$ cat src/rtl/lsu_if.sv
// lsu_if: request/response handshake and RAM port bundle for the load/store unit.
// The slave modport is the LSU itself; the master modport is its environment
// (execute stage issuing requests plus the data RAM answering reads).
interface lsu_if;
  // request channel from the execute stage
  logic        req_valid;
  logic        req_ready;
  logic        req_we;
  logic [1:0]  req_size;
  logic        req_unsigned;
  logic [31:0] req_addr;
  logic [31:0] req_wdata;

  // response channel back to the execute stage
  logic        rsp_valid;
  logic        rsp_ready;
  logic [31:0] rsp_rdata;
  logic        rsp_err;

  // single-port word-wide data RAM
  logic        mem_we;
  logic [31:0] mem_addr;
  logic [31:0] mem_wdata;
  logic [31:0] mem_rdata;

  modport master (
    output req_valid, req_we, req_size, req_unsigned, req_addr, req_wdata,
    output rsp_ready,
    output mem_rdata,
    input  req_ready,
    input  rsp_valid, rsp_rdata, rsp_err,
    input  mem_we, mem_addr, mem_wdata
  );

  modport slave (
    input  req_valid, req_we, req_size, req_unsigned, req_addr, req_wdata,
    input  rsp_ready,
    input  mem_rdata,
    output req_ready,
    output rsp_valid, rsp_rdata, rsp_err,
    output mem_we, mem_addr, mem_wdata
  );
endinterface

$ cat src/rtl/lsu.sv
// lsu: byte/half/word load-store unit in front of a word-wide single-port RAM.
// Sub-word stores are done as read-modify-write because the RAM has no byte
// enables; load results are sign- or zero-extended from the addressed lane.
module lsu (
  input  logic  clk,
  input  logic  reset,
  lsu_if.slave  bus
);

  typedef enum logic [1:0] {
    IDLE = 2'd0,
    RD   = 2'd1,
    WR   = 2'd2,
    RESP = 2'd3
  } state_t;

  localparam logic [1:0] SIZE_BYTE = 2'd0;
  localparam logic [1:0] SIZE_HALF = 2'd1;
  localparam logic [1:0] SIZE_WORD = 2'd2;

  state_t      state;
  state_t      state_next;

  // request fields captured at accept; they stay valid until the next accept
  logic        we_q;
  logic [1:0]  size_q;
  logic        uns_q;
  logic [31:0] addr_q;
  logic [31:0] wdata_q;

  // old RAM word for a sub-word store, and the held response
  logic [31:0] merge_q;
  logic [31:0] rdata_q;
  logic        err_q;

  logic        accept;
  logic        req_err;
  logic [7:0]  lane_byte;
  logic [15:0] lane_half;
  logic [31:0] load_value;
  logic [31:0] merged_value;

  assign accept = (state == IDLE) && bus.req_valid;

  // classify the incoming request: illegal size or misaligned access
  always_comb begin
    req_err = 1'b0;
    case (bus.req_size)
      SIZE_BYTE: req_err = 1'b0;
      SIZE_HALF: req_err = bus.req_addr[0];
      SIZE_WORD: req_err = (bus.req_addr[1:0] != 2'b00);
      default:   req_err = 1'b1;
    endcase
  end

  // pick the addressed little-endian lane out of the RAM word and extend it
  always_comb begin
    lane_byte  = 8'h00;
    lane_half  = 16'h0000;
    load_value = bus.mem_rdata;
    case (addr_q[1:0])
      2'd0:    lane_byte = bus.mem_rdata[7:0];
      2'd1:    lane_byte = bus.mem_rdata[15:8];
      2'd2:    lane_byte = bus.mem_rdata[23:16];
      default: lane_byte = bus.mem_rdata[31:24];
    endcase
    lane_half = addr_q[1] ? bus.mem_rdata[31:16] : bus.mem_rdata[15:0];
    case (size_q)
      SIZE_BYTE: load_value = uns_q ? {24'h000000, lane_byte}
                                    : {{24{lane_byte[7]}}, lane_byte};
      SIZE_HALF: load_value = uns_q ? {16'h0000, lane_half}
                                    : {{16{lane_half[15]}}, lane_half};
      default:   load_value = bus.mem_rdata;
    endcase
  end

  // overlay the store data onto the old word, leaving other lanes untouched
  always_comb begin
    merged_value = merge_q;
    if (size_q == SIZE_HALF) begin
      if (addr_q[1]) begin
        merged_value[31:16] = wdata_q[15:0];
      end else begin
        merged_value[15:0] = wdata_q[15:0];
      end
    end else begin
      case (addr_q[1:0])
        2'd0:    merged_value[7:0]   = wdata_q[7:0];
        2'd1:    merged_value[15:8]  = wdata_q[7:0];
        2'd2:    merged_value[23:16] = wdata_q[7:0];
        default: merged_value[31:24] = wdata_q[7:0];
      endcase
    end
  end

  // state register
  always_ff @(posedge clk or negedge reset) begin
    if (!reset) begin
      state <= IDLE;
    end else begin
      state <= state_next;
    end
  end

  // sequencing: errors answer directly, word stores skip the read, sub-word
  // stores read first and then write exactly once
  always_comb begin
    state_next = state;
    case (state)
      IDLE: begin
        if (bus.req_valid) begin
          if (req_err) begin
            state_next = RESP;
          end else if (!bus.req_we) begin
            state_next = RD;
          end else if (bus.req_size == SIZE_WORD) begin
            state_next = WR;
          end else begin
            state_next = RD;
          end
        end
      end
      RD:      state_next = we_q ? WR : RESP;
      WR:      state_next = RESP;
      RESP:    state_next = bus.rsp_ready ? IDLE : RESP;
      default: state_next = IDLE;
    endcase
  end

  // capture the request on accept and the RAM word during the read cycle
  always_ff @(posedge clk or negedge reset) begin
    if (!reset) begin
      we_q    <= 1'b0;
      size_q  <= 2'd0;
      uns_q   <= 1'b0;
      addr_q  <= 32'h0;
      wdata_q <= 32'h0;
      merge_q <= 32'h0;
      rdata_q <= 32'h0;
      err_q   <= 1'b0;
    end else if (accept) begin
      we_q    <= bus.req_we;
      size_q  <= bus.req_size;
      uns_q   <= bus.req_unsigned;
      addr_q  <= bus.req_addr;
      wdata_q <= bus.req_wdata;
      rdata_q <= 32'h0;
      err_q   <= req_err;
    end else if (state == RD) begin
      if (we_q) begin
        merge_q <= bus.mem_rdata;
      end else begin
        rdata_q <= load_value;
      end
    end
  end

  assign bus.req_ready = (state == IDLE);
  assign bus.rsp_valid = (state == RESP);
  assign bus.rsp_rdata = rdata_q;
  assign bus.rsp_err   = err_q;
  assign bus.mem_we    = (state == WR);
  assign bus.mem_addr  = {2'b00, addr_q[31:2]};
  assign bus.mem_wdata = (state != WR)           ? 32'h0 :
                         (size_q == SIZE_WORD)   ? wdata_q : merged_value;

endmodule

$ cat src/flat_wrapper.sv
// flat-port wrapper written by rule: the top's interface ports become plain ports
module lsu_flat 
  (clk, reset, bus_req_valid, bus_req_we, bus_req_size, bus_req_unsigned, bus_req_addr, bus_req_wdata, bus_rsp_ready, bus_mem_rdata, bus_req_ready, bus_rsp_valid, bus_rsp_rdata, bus_rsp_err, bus_mem_we, bus_mem_addr, bus_mem_wdata);
  lsu_if bus_i ();
  input  logic clk;
  input  logic reset;
  input wire logic [$bits(bus_i.req_valid)-1:0] bus_req_valid;
  input wire logic [$bits(bus_i.req_we)-1:0] bus_req_we;
  input wire logic [$bits(bus_i.req_size)-1:0] bus_req_size;
  input wire logic [$bits(bus_i.req_unsigned)-1:0] bus_req_unsigned;
  input wire logic [$bits(bus_i.req_addr)-1:0] bus_req_addr;
  input wire logic [$bits(bus_i.req_wdata)-1:0] bus_req_wdata;
  input wire logic [$bits(bus_i.rsp_ready)-1:0] bus_rsp_ready;
  input wire logic [$bits(bus_i.mem_rdata)-1:0] bus_mem_rdata;
  output wire logic [$bits(bus_i.req_ready)-1:0] bus_req_ready;
  output wire logic [$bits(bus_i.rsp_valid)-1:0] bus_rsp_valid;
  output wire logic [$bits(bus_i.rsp_rdata)-1:0] bus_rsp_rdata;
  output wire logic [$bits(bus_i.rsp_err)-1:0] bus_rsp_err;
  output wire logic [$bits(bus_i.mem_we)-1:0] bus_mem_we;
  output wire logic [$bits(bus_i.mem_addr)-1:0] bus_mem_addr;
  output wire logic [$bits(bus_i.mem_wdata)-1:0] bus_mem_wdata;
  assign bus_i.req_valid = bus_req_valid;
  assign bus_i.req_we = bus_req_we;
  assign bus_i.req_size = bus_req_size;
  assign bus_i.req_unsigned = bus_req_unsigned;
  assign bus_i.req_addr = bus_req_addr;
  assign bus_i.req_wdata = bus_req_wdata;
  assign bus_i.rsp_ready = bus_rsp_ready;
  assign bus_i.mem_rdata = bus_mem_rdata;
  assign bus_req_ready = bus_i.req_ready;
  assign bus_rsp_valid = bus_i.rsp_valid;
  assign bus_rsp_rdata = bus_i.rsp_rdata;
  assign bus_rsp_err = bus_i.rsp_err;
  assign bus_mem_we = bus_i.mem_we;
  assign bus_mem_addr = bus_i.mem_addr;
  assign bus_mem_wdata = bus_i.mem_wdata;
  lsu u_core (.clk(clk), .reset(reset), .bus(bus_i));
endmodule
$ cat config.mk
export PLATFORM = ihp-sg13g2
export DESIGN_NAME = lsu_flat
export DESIGN_NICKNAME = d
export VERILOG_FILES = /design/src/rtl/lsu_if.sv /design/src/rtl/lsu.sv /design/src/flat_wrapper.sv
export SDC_FILE = /design/constraint.sdc
export NUM_CORES = 1
export LEC_CHECK = 0
export ABC_CLOCK_PERIOD_IN_PS = 3100
export BUFFER_PORTS_ARGS = -buffer_cell sg13g2_buf_2
export CORE_MARGIN = 20
export CORE_UTILIZATION = 29
export DETAILED_ROUTE_END_ITERATION = 12
export GPL_TIMING_DRIVEN = 0
export PLACE_DENSITY = 0.54
export SLEW_MARGIN = 20
export SYNTH_ARGS = -nofsm -noshare
export SYNTH_HDL_FRONTEND = slang
export SYNTH_SLANG_ARGS = --single-unit
$ cat constraint.sdc
create_clock -name clk -period 3.1 [get_ports clk]
set_input_delay 0.155 -clock clk [delete_from_list [all_inputs] [get_ports clk]]
set_output_delay 0.155 -clock clk [all_outputs]
set_load 0.02 [all_outputs]
Word level (Yosys, flattened, before mapping)
Index checks and enable logic that the tools add are counted.
Storage, ports and cells
  register bits after elaboration: 135
  output and inout bits: 100
  bits of input ports: 104
  logic and storage cells: 57
Cells by class
  eq/ne operators: 12
  mux-type cells: 25
  reduce and logical (&&, ||, !) cells: 10
  bitwise operators: 1
Operator list (number)
  $mux 32: 8
  $pmux 32 s2: 1
  $mux 16: 3
  $mux 8: 4
  $pmux 8 s3: 1
  $eq 2x2->1 const B: 5
  $mux 2: 5
  $eq 2x1->1 const B: 4
  $logic_not 2->1: 4
  $pmux 2 s4: 1
  $ne 2x2->1 const B: 3
  $reduce_bool 2->1: 2
  $pmux 1 s3: 1
  $reduce_and 3->1: 1
  $reduce_or 3->1: 1
  $reduce_and 2->1: 1
  $logic_and 1x1->1: 1
  $mux 1: 1
  $not 1->1: 1

Longest topological paths before layout
Gate-level depths: netlist of run 1.
  word-level depth: 7
  mapped depth: 8
  depth with buffers taken out: 4

Least setup slack after synthesis of run 1
Ideal clock, no wire load.
  path type: register to output
  start: register u_core.addr_q[1]
  end: output port bus_mem_wdata[25]
  arrival time: 0.964 ns
  path slack: 1.981 ns
  path buffers: 3
  cell stages (with the launch flop): 6
  required time: 2.945 ns
  cells stage by stage: dfrbpq_1 > buf_4 > buf_4 > buf_2 > a21oi_2 > a221oi_1
On the way
  word-level cells in the longest chain between the ends: 6
  elaborated cells on any way between the ends: 9
  those cells by class: 2 x eq/ne; 5 x mux; 2 x reduce/logical
Ends and longest elaborated chain
  start: declaration: line lsu.sv:28  | logic [31:0] addr_q;
  start signal: assignment: line lsu.sv:145  | addr_q <= bus.req_addr;
  $eq 2x1->1, or another cell as far along: line lsu.sv:87  | case (addr_q[1:0])
  $reduce_or 3->1 (no source line)
  $mux 8: line lsu.sv:87
  $mux 32 (*): line lsu.sv:80  | if (size_q == SIZE_HALF) begin
  $mux 32 (*): line lsu.sv:165  | (size_q == SIZE_WORD) ? wdata_q : merged_value;
  $mux 32 (*): line lsu.sv:164  | assign bus.mem_wdata = (state != WR) ? 32'h0 :
  end: declaration: line flat_wrapper.sv:21  | output wire logic [$bits(bus_i.mem_wdata)-1:0] bus_mem_wdata;
Mark *: on every way between the ends. The rest lies on a longest branch, timed or not.

Final worst setup path of run 1
  start: register u_core.addr_q[1]
  end: output port bus_mem_wdata[28]
Same word-level chain as after synthesis.

==> summary by stage, run 1 <==
Routing
The remaining routing DRC violations is 0. The Metal4 layer wire length in the routed design is 1.06 mm. In the detailed route, the total length drawn on Metal3 is 19.5 mm. The starting DRC count in detailed routing is 302.

After detailed routing, the wire length on Metal2 is roughly 20 mm. The first detailed-routing pass ran for 5 iterations. Dividing the detail-routed wire length by the instance count gives approximately 36 um. The number of antenna-violating nets in the routed design is 0. Summing over every cut layer, the via total after detailed routing is ~6700. Using the TritonRoute via totals, the vias-per-cell ratio works out to between 5 and 6. Summed over all layers, the routed wires come to roughly 41 mm.

Placement
The number of placed instances, taps included is 988. The total of buffers placed on input and output ports is 201. The HPWL after detailed placement is 32.3 mm. Prior to clock tree synthesis, the placed netlist has a worst setup slack of 1100 ps.

At the end of routability-driven placement, the weighted congestion stood at 0.543.

Critical path
The most used cell along the critical path is sg13g2_buf_1. Along the worst path, the maximum fanout reaches 8. The type of element capturing the critical path is a primary output. The standard cell with the maximum stage delay on the critical path is sg13g2_a221oi_1. The required time of the critical path is 2940 ps.

The signal on the critical path passes through buf_4 > buf_1 > buf_4 > buf_1 > buf_2 > buf_1 > a21oi_2 > a221oi_1 > buf_2. The category of cells accounting for the largest share of critical-path delay is buffers and inverters. The launch point of the worst reg-to-reg path is u_core.state[1].

For this run, the slowest stage of the critical path takes about 300 ps. At the worst endpoint, the arrival time is between 2000 and 2500 ps. The critical path is of the reg2out type. The critical path contains buffers and inverters numbering 7 combined. The kind of start point of the critical path is a flip-flop. The critical path starts at u_core.addr_q[1].

Logic synthesis
Counting flops and latches in the post-synthesis netlist gives around 140. The yosys synthesis warning count is 1. The most common cell in the synthesized netlist is sg13g2_dfrbpq_1. In the synthesized netlist, the cells that appear most often are sg13g2_dfrbpq_1, sg13g2_mux2_1, sg13g2_o21ai_1. After synthesis, the netlist uses 31 different library cells. The share of the Yosys chip area taken by registers is 0.511. The simple-gate share of the synthesized area is 0.0975. Summed over all instances, the cell type with the most area after synthesis is sg13g2_dfrbpq_1. The mapped netlist covers 12900 um^2. For this run, the leading register cell type out of synthesis is sg13g2_dfrbpq_1. The complex-gate fraction of the synthesized area is 0.155. Counting every instance in the synthesized netlist gives around 700.

The share of synthesized area in the top cell type comes to 0.511. The xor and xnor fraction of the mapped netlist area is 0. The mean post-synth cell area is 18.1 um^2.

By area, the combinational part of the netlist is dominated by compound AO/OA/AOI/OAI gates. Of the post-synthesis cell area, the part taken by muxes is 0.150. Ranked by total cell area, the synthesized netlist is headed by sg13g2_dfrbpq_1, sg13g2_mux2_1, sg13g2_o21ai_1, sg13g2_a21oi_1, sg13g2_buf_1.

Clocking
The depth of the CTS H-tree is 5. At the later pin of the worst-skew pair, clock insertion delay measures 370 ps. Clock-pin slew was measured on the worst setup and hold paths at approximately 30 ps. The number of clock sinks seen by CTS is 135.

The clock tree from TritonCTS is built. The buffers inserted during post-CTS setup optimization is 0. The maximum root-to-sink buffer count is 3.

Counting the buffers created by CTS gives a little under 50. The buffer cell driving the clock tree root is sg13g2_buf_8.

Hold path
The startpoint identified for the worst hold timing path is bus_mem_rdata[13]. In this run the worst hold path is classified as in2reg.

Floorplanning
In this run the horizontal extent of the chip is 251 um. The area of the core is 43800 um^2. The number of well taps is 0.

The starting density of the core is 0.295. between 200 and 250 I/O pins were placed. The die height is 251 um. The die covers 63100 um^2. The floorplan has 55 rows.

Timing
The final hold slack is 28.6 ps. Across all setup checks in the final design, the least slack found is 708 ps. The number of slew-limit violations in the final report was 0.

For the finished layout, the period the worst path requires is 2390 ps. Setup repair after global routing left no endpoint under its margin. The number of max-fanout violations in the final report came to 1.

On the final layout, the worst clock skew is 8.44 ps. The aggregate negative setup slack is 0 ps. Measured against its own limit, the worst slew margin works out to 0.860.

The timing-limited maximum frequency is 418 MHz. The final setup violation count is 0. At the pin with the least slew margin, the transition time is 351 ps. Dividing the final minimum period by the clock period gives 0.772. The final-report hold violation count is 0.

Final layout
At the end of the flow, the number of nets in the layout was 1227. From synthesis to final layout, the design area changed by 40.7%. The total inserted antenna cells is 0. The area of the multi-input gates is 5220 um^2.

For this run, the number of standard cells in the final layout without fillers is 1128. The fraction of final layout cells sized beyond drive strength 1 is 0.266. The filler cells instantiated in the layout total 2660. Across the whole layout, storage elements account for roughly 6600 um^2.

Run status
The flow ran to the end, but the final reports show violations. The final reports fail on fanout limit.

GRT
The pin count of the biggest net entering global routing is 17. The overall track demand over capacity in global routing is 0.0850. The first global-routing pass estimated 57.9 mm of wire. The via count of the first global-routing pass came to roughly 7200. The overall overflow remaining after global route is 0. The initial antenna violation count came to 0.

Power and ir drop
The sum of internal, switching and leakage power is 9.49 mW. The highest ir drop seen on vdd is about 14000 uV. The leakage power total is 1750 nW. The power per standard cell area is 521 nW/um^2.

Run
The tool flagged a number of max-cap violations equal to 0.
-- final timing paths --
path | endpoint | slack [ps] | depth (start not counted)
setup / recovery | bus_mem_wdata[28] | 710 | 9
hold reg to reg | u_core.bus.rsp_rdata[10] | 280 | 2
min in group asynchronous | u_core.addr_q[22] | 360 | 3
max in group asynchronous | u_core.state[0] | 2140 | 5
setup reg to reg | u_core.wdata_q[13] | 1370 | 9
hold / removal | u_core.merge_q[13] | 30 | 2
-- per-stage QoR --
| stage | cell area, um^2 | utilization |
|---|---|---|
| after floorplan | 12900 | - |
| after detailed placement | 15300 | 0.349 |
| final | 18200 | 0.416 |
| after global placement | 14800 | 0.337 |
| after CTS | 18200 | 0.416 |
| after global routing | 18200 | 0.416 |
-- flip-flops by register name, summed over array words and instances, names as in the netlist --
name	count
u_core.addr_q	32
u_core.bus.rsp_rdata	32
u_core.merge_q	32
u_core.wdata_q	32
u_core.size_q	2
u_core.state	2
u_core.bus.rsp_err	1
u_core.uns_q	1
u_core.we_q	1
-- cell families after synthesis --
| group | count (synthesis) |
|---|---|
| multiplexers | 104 |
| buffers and inverters | 131 |
| other | 1 |
| AND/OR/NAND/NOR | 145 |
| AO/OA/AOI/OAI | 198 |
| flip-flops | 135 |
-- routing by layer --
layer / global-route usage / part of all wire / up-vias
Metal4: 0.00188 / 0.026 / 0
Metal5: 0 / 0 / -
Metal3: 0.146 / 0.48 / 128
Metal2: 0.197 / 0.50 / 3145
Metal1: - / - / 3409
-- cell usage in the layout (no fill, tap or decap), types with 18 or more instances in the layout --
cell type / n
sg13g2_dlygate4sd3_1: 84
sg13g2_buf_16: 18
sg13g2_a221oi_1: 21
sg13g2_buf_1: 123
sg13g2_buf_8: 33
sg13g2_a21oi_1: 53
sg13g2_mux2_1: 101
sg13g2_a22oi_1: 18
sg13g2_nand2_1: 39
sg13g2_buf_2: 231
sg13g2_dfrbpq_1: 135
sg13g2_nand3_1: 30
sg13g2_nand2b_1: 25
sg13g2_inv_1: 43
sg13g2_o21ai_1: 88
-- power breakdown --
group / switching (mW) / internal (mW) / total (mW)
clock network: 0.679 / 1.53 / 2.22
registers: 0.372 / 3.49 / 3.86
logic: 1.84 / 1.57 / 3.41
total: 2.90 / 6.59 / 9.49
-- what timing repair did --
| action | 4_1_cts | 5_1_grt |
|---|---|---|
| hold buffers | 84 | 0 |
| endpoints found under the hold margin | 84 | 0 |
| resized for setup | 0 | 0 |
-- layout make-up --
cell class                 instances  share of cell area
inverter                          37              0.0112
clock buffer                      49              0.0826
multi-input combinational        447               0.287
timing repair buffer             357               0.204
tie                                2            0.000797
clock inverter                     7             0.00209
buffer                            94              0.0490
sequential                       135               0.363
(Power assumes the default switching activity.)
==> run 2, diff against run 1 <==
Settings changed: ABC_CLOCK_PERIOD_IN_PS 3100 to 2100, PLACE_DENSITY 0.54 to 0.56.
Clock period 3.1 ns to 2.1 ns, I/O delays scaled along.
==> run 2 against run 1 <==
Compared with the run above: the run still ends with fanout limit unresolved; core utilization increased by 0.72 points; register-to-register slack got worse by 970 ps; combinational power increased by 49%; cell area increased by 1.7%; first-iteration DRC count increased by 11%; count of clock-buffer cells in the layout unchanged.
==> summary by stage, run 2 (synthesis gave the netlist of run 1 again) <==
Floorplanning
The number of well taps came to 0 (unchanged). The cell row count came to 55 (unchanged). The die extent in x is 251 um (unchanged). The area of the core is 43800 um^2 (unchanged). The starting density of the core was 0.295 (unchanged).

The die height is 251 um (unchanged). The top-level I/O count is 204 (unchanged). The area of the die is 63100 um^2 (unchanged).

Final layout
The library cell used most frequently in the layout, excluding fill and tap cells, is sg13g2_buf_2. The net count of the finished layout is 1244 (+1.4%). The final design area excluding fillers is 18500 um^2 (+1.7%). The area growth from synthesis to layout is 43.1%.

The total inserted antenna cells is 0 (unchanged). The area of the multi-input gates was 5220 um^2 (unchanged). The number of inserted filler cells in the final layout is 2658 (-0.075%). The storage element area was 6620 um^2 (about the same). The top cell types in the final layout, fill and taps aside, are sg13g2_buf_2, sg13g2_dfrbpq_1, sg13g2_buf_1, sg13g2_dlygate4sd3_1, sg13g2_mux2_1. The fraction of final layout cells sized beyond drive strength 1 is 0.270 (+0.00391).

Routing
The total number of vias is 6793 (+1.7%). The starting DRC count in detailed routing is 334 (+11%). The number of antenna-violating nets in the routed design is 0 (unchanged). The iteration count of the initial detailed-routing pass was 5 (unchanged).

The overall routed net length is 40.6 mm (-0.50%). The remaining routing DRC violations is 0 (unchanged). The routed wirelength normalized by instance count is 35.4 um (-2.0%). The average vias per placed instance was 5.93 (+0.15%).

Hold path
The worst min-delay path class is in2reg. The cell depth of the worst min-delay path is 2 (unchanged).

Power and ir drop
The leakage power total is 1730 nW (-0.99%). The highest ir drop seen on vdd is 13400 uV (-6.1%). The power per standard cell area is 757 nW/um^2 (+45%).

Clocking
The buffers inserted during post-CTS setup optimization was 0 (unchanged). The number of CTS-inserted buffers came to 49 (unchanged). The number of clock sinks seen by CTS is 135 (unchanged). The maximum root-to-sink buffer count came to 3 (unchanged). The clock-pin transition on the worst setup and hold timing paths was 20 ps (about the same). The clock latency on the worst-skew pair is 380 ps (about the same). The buffer cell driving the clock tree root is sg13g2_buf_8. The depth of the CTS H-tree is 5 (unchanged).

The clock tree from TritonCTS is built.

Timing
The number of slew-limit violations in the final report is 0 (unchanged). The final setup violation count is 0 (unchanged). The final hold slack is 14.5 ps (-14.2 ps). Setup repair after global routing left no endpoint under its margin. The final-report hold violation count came to 0 (unchanged). The worst clock skew was 22.8 ps (+14.4 ps). The actual transition at the worst max-transition pin came to 360 ps (+8.72 ps). The timing-limited maximum frequency is 508 MHz.

The number of max-fanout violations in the final report is 1 (unchanged). After layout, the minimum clock period comes to between 1500 and 2000 ps. The worst slew margin relative to its limit was 0.857 (-0.00348). Of the available clock period, the critical path in the final layout requires 0.938.

Critical path
The most used cell along the critical path is sg13g2_buf_4. The total stage count of the critical path is 9 (unchanged). The capture instance of the worst register-to-register path is u_core.wdata_q[14]. The critical path is of the reg2out type. The worst-case reg-to-reg path depth is 9 (unchanged). The slack of the worst reg-to-reg path is 400 ps (-970 ps). The category of cells accounting for the largest share of critical-path delay is buffers and inverters. In this run the worst setup path begins at u_core.addr_q[1].

The required time of the critical path is 2000 ps (-940 ps). The launch point of the worst reg-to-reg path is u_core.state[1]. The signal on the critical path passes through buf_4 > buf_4 > buf_4 > buf_2 > buf_2 > buf_4 > a21oi_2 > a221oi_1 > buf_2. The critical-path maximum fanout was 8 (unchanged).

STA classifies the critical path startpoint as a flip-flop. The biggest cell delay along the critical path is 300 ps (about the same). The standard cell with the maximum stage delay on the critical path is sg13g2_a221oi_1.

The worst setup path is captured at a primary output. The number of buffer and inverter instances along the worst setup path was 7 (unchanged). The critical path data arrival time was 1860 ps (-380 ps).

The last element of the critical path is bus_mem_wdata[31].

Placement
The half-perimeter wire length after placement is 32.0 mm (-0.90%). The total of buffers placed on input and output ports was 201 (unchanged). The instance area at placement is 15300 um^2 (about the same). The final RePlAce weighted congestion is 0.546 (+0.55%).

GRT
The initial antenna violation count was 0 (unchanged). The overall track demand over capacity in global routing is 0.0843 (-0.000737). The pin count of the biggest net entering global routing is 17 (unchanged).

The wire length of the first global-routing pass is 57.9 mm (about the same). The overall overflow remaining after global route is 0 (unchanged). The via count of the first global-routing pass was 7399 (+2.6%).

Run
The max capacitance violation total was 0 (unchanged).

Run status
The flow ran to the end, but the final reports show violations. The final reports fail on fanout limit.
==> run 2: cell count changes in the layout (fill, tap and decap cells not counted) <==
cell                  before  now
sg13g2_inv_2               1    2
sg13g2_dlygate4sd3_1      84  102
sg13g2_buf_1             123  115
sg13g2_buf_2             231  236
sg13g2_inv_1              43   42
sg13g2_dfrbpq_1          135  134
sg13g2_buf_4              11   13
sg13g2_dfrbpq_2            0    1
==> run 2: final cells by class <==
class | instances | share of cell area
Inverter | 37 | 0.0111
Buffer | 94 | 0.0482
Clock buffer | 49 | 0.0812
Timing Repair Buffer | 374 | 0.218
Tie cell | 2 | 0.000784
Clock inverter | 7 | 0.00206
Multi-Input combinational cell | 447 | 0.282
Sequential cell | 135 | 0.357
==> run 2: routing by layer <==
metal | part of all wire | wire (um) | up-vias | track usage
Metal5 | 0.000099 | 4 | - | 0
Metal2 | 0.51 | 20700 | 3219 | 0.200
Metal1 | - | - | 3452 | -
Metal3 | 0.47 | 19000 | 120 | 0.142
Metal4 | 0.021 | 853 | 2 | 0.000625
==> run 2: how the worst min path moves through the flow <==
stage / endpoint / slack [ps] / startpoint
final: u_core.merge_q[25] / 10 / bus_mem_rdata[25]
after global routing: u_core.bus.rsp_rdata[25] / 20 / bus_mem_rdata[25]
after CTS: u_core.merge_q[30] / 6 / bus_mem_rdata[30]
after detailed placement: u_core.state[1] / 260 / bus_rsp_ready
after global placement: u_core.state[0] / 260 / bus_rsp_ready
after floorplan: u_core.state[0] / 180 / bus_rsp_ready
==> run 2: per-stage QoR <==
step,worst slack [ps],utilization,cells,power (mW),setup TNS [ps]
after floorplan,1030,-,715,8.70,0
after global placement,-46.8,0.337,916,10.4,-1580
after CTS,28.5,0.422,1144,14.0,0
after global routing,2.72,0.423,1145,14.7,0
after detailed placement,109,0.349,987,10.6,0
final,131,0.423,1145,14.0,0
==> run 2: repair_timing <==
action	4_1_cts	5_1_grt
resized for setup	4	7
endpoints found under the setup margin	7	17
pin swaps	2	3
hold endpoints to repair	110	1
hold buffers	101	1
==> run 2: report_power, final <==
part | internal [mW] | switching, mW | total, mW
Sequential | 5.15 | 0.550 | 5.70
Combinational | 2.36 | 2.72 | 5.08
Clock | 2.27 | 0.984 | 3.25
Total | 9.77 | 4.25 | 14.0
==> run 3, diff against run 2 <==
Settings changed: CORE_MARGIN 20 to 22, GPL_TIMING_DRIVEN 0 to not set, SETUP_SLACK_MARGIN set to 0.05.
==> run 3 against run 2 <==
Compared with the run above: the run still ends with fanout limit unresolved; largest cell class unchanged; power is 3.8% lower; routed wire length is 7.1% lower; critical path depth is 3 lower; register-to-register slack better by 240 ps; critical path type unchanged; hold slack better by 23 ps; flip-flop and latch count stayed put; cell count is 6.0% lower.
==> summary by stage, run 3 (synthesis gave the netlist of run 1 again) <==
Clocking
The maximum root-to-sink buffer count is 3 (unchanged). TritonCTS built the clock tree. The clock latency on the worst-skew pair is 370 ps (about the same). The number of CTS-inserted buffers is 49 (unchanged).

The clock-pin transition on the worst setup and hold timing paths is 20 ps (about the same). The number of gates given a new drive strength after cts is 0 (-4). The tree is rooted in a sg13g2_buf_8. The number of clock sinks seen by CTS was 135 (unchanged).

The depth of the CTS H-tree is 5 (unchanged).

Hold path
The cell depth of the worst min-delay path is 2 (unchanged). The path class of the tightest hold or removal check is in2reg.

Routing
The starting DRC count in detailed routing is 341 (+2.1%). The number of antenna-violating nets in the routed design was 0 (unchanged). The average vias per placed instance is 5.99 (+0.91%). The routed wirelength normalized by instance count is 35.1 um (-1.1%). The iteration count of the initial detailed-routing pass is 4 (-1). The remaining routing DRC violations came to 0 (unchanged). The overall routed net length is 37.7 mm (-7.1%).

The total number of vias is 6442 (-5.2%).

Critical path
The number of buffer and inverter instances along the worst setup path is 3 (-4). The worst setup path is captured at a primary output. The launch point of the worst reg-to-reg path is u_core.size_q[1].

The start point of the critical path is u_core.addr_q[0]. The slowest stage of the critical path is the sg13g2_o21ai_1 cell. The category of cells accounting for the largest share of critical-path delay is compound AO/OA/AOI/OAI gates. The worst-case reg-to-reg path depth is 7 (-2). The critical path is of the reg2out type. The critical path data arrival time is 1780 ps (-80 ps).

The critical-path maximum fanout is 8 (unchanged). The slack of the worst reg-to-reg path is 640 ps (+240 ps). The worst setup path is launched from a flip-flop.

The biggest cell delay along the critical path is 490 ps (+190 ps). The last element of the critical path is bus_mem_wdata[20]. Walking the worst path, the cells encountered are buf_1 > inv_1 > o21ai_1 > mux2_1 > a21oi_1 > buf_2. The capture instance of the worst register-to-register path is u_core.bus.rsp_rdata[22]. The required time of the critical path was 2000 ps (about the same). The total stage count of the critical path was 6 (-3).

Final layout
The final core utilization is 0.407 (-0.0161). The count of placed standard cells in the final layout, fillers left out is 1076 (-6.0%). The library cell used most frequently in the layout, excluding fill and tap cells, is sg13g2_buf_2. The area growth from synthesis to layout is 37.7%.

The total inserted antenna cells was 0 (unchanged). The fraction of final layout cells sized beyond drive strength 1 is 0.243 (-0.0264). The number of inserted filler cells in the final layout is 2675 (+0.64%). In the layout the commonest cells are sg13g2_buf_2, sg13g2_dfrbpq_1, sg13g2_dlygate4sd3_1, sg13g2_mux2_1, sg13g2_buf_1. The net count of the finished layout is 1175 (-5.5%).

Placement
The final RePlAce weighted congestion was 0.578 (+5.9%). The number of placed instances, taps included is 917 (-7.1%). The half-perimeter wire length after placement was 29.4 mm (-8.2%). The total of buffers placed on input and output ports is 201 (unchanged).

Floorplanning
The top-level I/O count was 204 (unchanged). The area of the die is 65100 um^2 (+3.2%). The die extent in x is 255 um (+1.6%).

The die height is 255 um (+1.6%). The starting density of the core is 0.295 (unchanged). The cell row count is 55 (unchanged). The area of the core is 43800 um^2 (unchanged). The number of well taps is 0 (unchanged).

Timing
The final period utilization is 0.897 (-0.0402). The aggregate negative setup slack is 0 ps (unchanged). The final-report hold violation count is 0 (unchanged). The worst clock skew is 9.83 ps (-13.0 ps).

The number of slew-limit violations in the final report is 0 (unchanged). The minimum clock period after layout was 1880 ps (-84.4 ps). The number of max-fanout violations in the final report is 1 (unchanged). The final setup violation count is 0 (unchanged). The timing-limited maximum frequency is 531 MHz (+4.5%). Setup repair after global routing left no endpoint under its margin. The worst slew margin relative to its limit is 0.753 (-0.104).

The actual transition at the worst max-transition pin was 620 ps (+261 ps).

GRT
The initial antenna violation count was 0 (unchanged). The via count of the first global-routing pass is 6961 (-5.9%). The overall track demand over capacity in global routing is 0.0761 (-0.00814). The wire length of the first global-routing pass is 54.4 mm (-6.1%).

The overall overflow remaining after global route is 0 (unchanged). The pin count of the biggest net entering global routing is 17 (unchanged).

Run status
The checks that failed: fanout limit. The run finished, with violations left.

Power and ir drop
The leakage power total is 1770 nW (+2.1%). The highest ir drop seen on vdd is 7570 uV (-44%). The power per standard cell area is 757 nW/um^2 (about the same). The sum of internal, switching and leakage power is 13.5 mW (-3.8%).

Run
The max capacitance violation total is 0 (unchanged).
==> run 3: worst register-to-register path, delay by kind of cell (launching register included) <==
| family | cells | stage delay [ps] |
|---|---|---|
| buffers and inverters | 5 | 890 |
| AOI/OAI and AO/OA | 2 | 220 |
| DFF | 1 | 210 |
==> run 3: layout make-up <==
type                    count  area, um^2  area share
tie cells                   2        14.5    0.000815
inverters                  37         203      0.0114
flip-flops and latches    135        6610       0.371
clock buffers              49        1500      0.0844
multi-input cells         447        5220       0.293
repair buffers            399        4220       0.237
clock inverters             7        38.1     0.00214
==> run 3: power breakdown <==
part	internal (mW)	total [mW]	switching [mW]
clock	2.27	3.26	0.988
sequential	5.15	5.74	0.598
combinational	2.02	4.49	2.47
==> run 3: worst min-delay path by stage <==
| stage | from | end |
|---|---|---|
| 2_1_floorplan | bus_rsp_ready | u_core.state[0] |
| 3_3_place_gp | bus_rsp_ready | u_core.state[1] |
| 3_5_place_dp | bus_rsp_ready | u_core.state[1] |
| 4_1_cts | bus_mem_rdata[25] | u_core.merge_q[25] |
| 5_1_grt | bus_mem_rdata[29] | u_core.merge_q[29] |
| 6_report | bus_mem_rdata[29] | u_core.merge_q[29] |
==> run 3: routing by layer <==
metal	wire (um)	global-route usage	share of wire
Metal5	0	0	0
Metal4	940	0	0.025
Metal3	18400	0.132	0.49
Metal2	18400	0.176	0.49
==> run 3: metrics by stage <==
| step | area [um^2] | hold slack (ps) | setup WS (ps) |
|---|---|---|---|
| 2_1_floorplan | 12900 | 184 | 1030 |
| 3_3_place_gp | 14600 | 268 | 673 |
| 3_5_place_dp | 14600 | 267 | 593 |
| 4_1_cts | 17800 | 2.30 | 196 |
| 5_1_grt | 17800 | 23.2 | 52.7 |
| 6_report | 17800 | 37.5 | 216 |
==> run 3: repair_timing <==
| action | in CTS | in global routing |
|---|---|---|
| hold buffers | 102 | 1 |
| setup buffers | 0 | 0 |
| endpoints found under the hold margin | 112 | 1 |
| endpoints found under the setup margin | 0 | 1 |
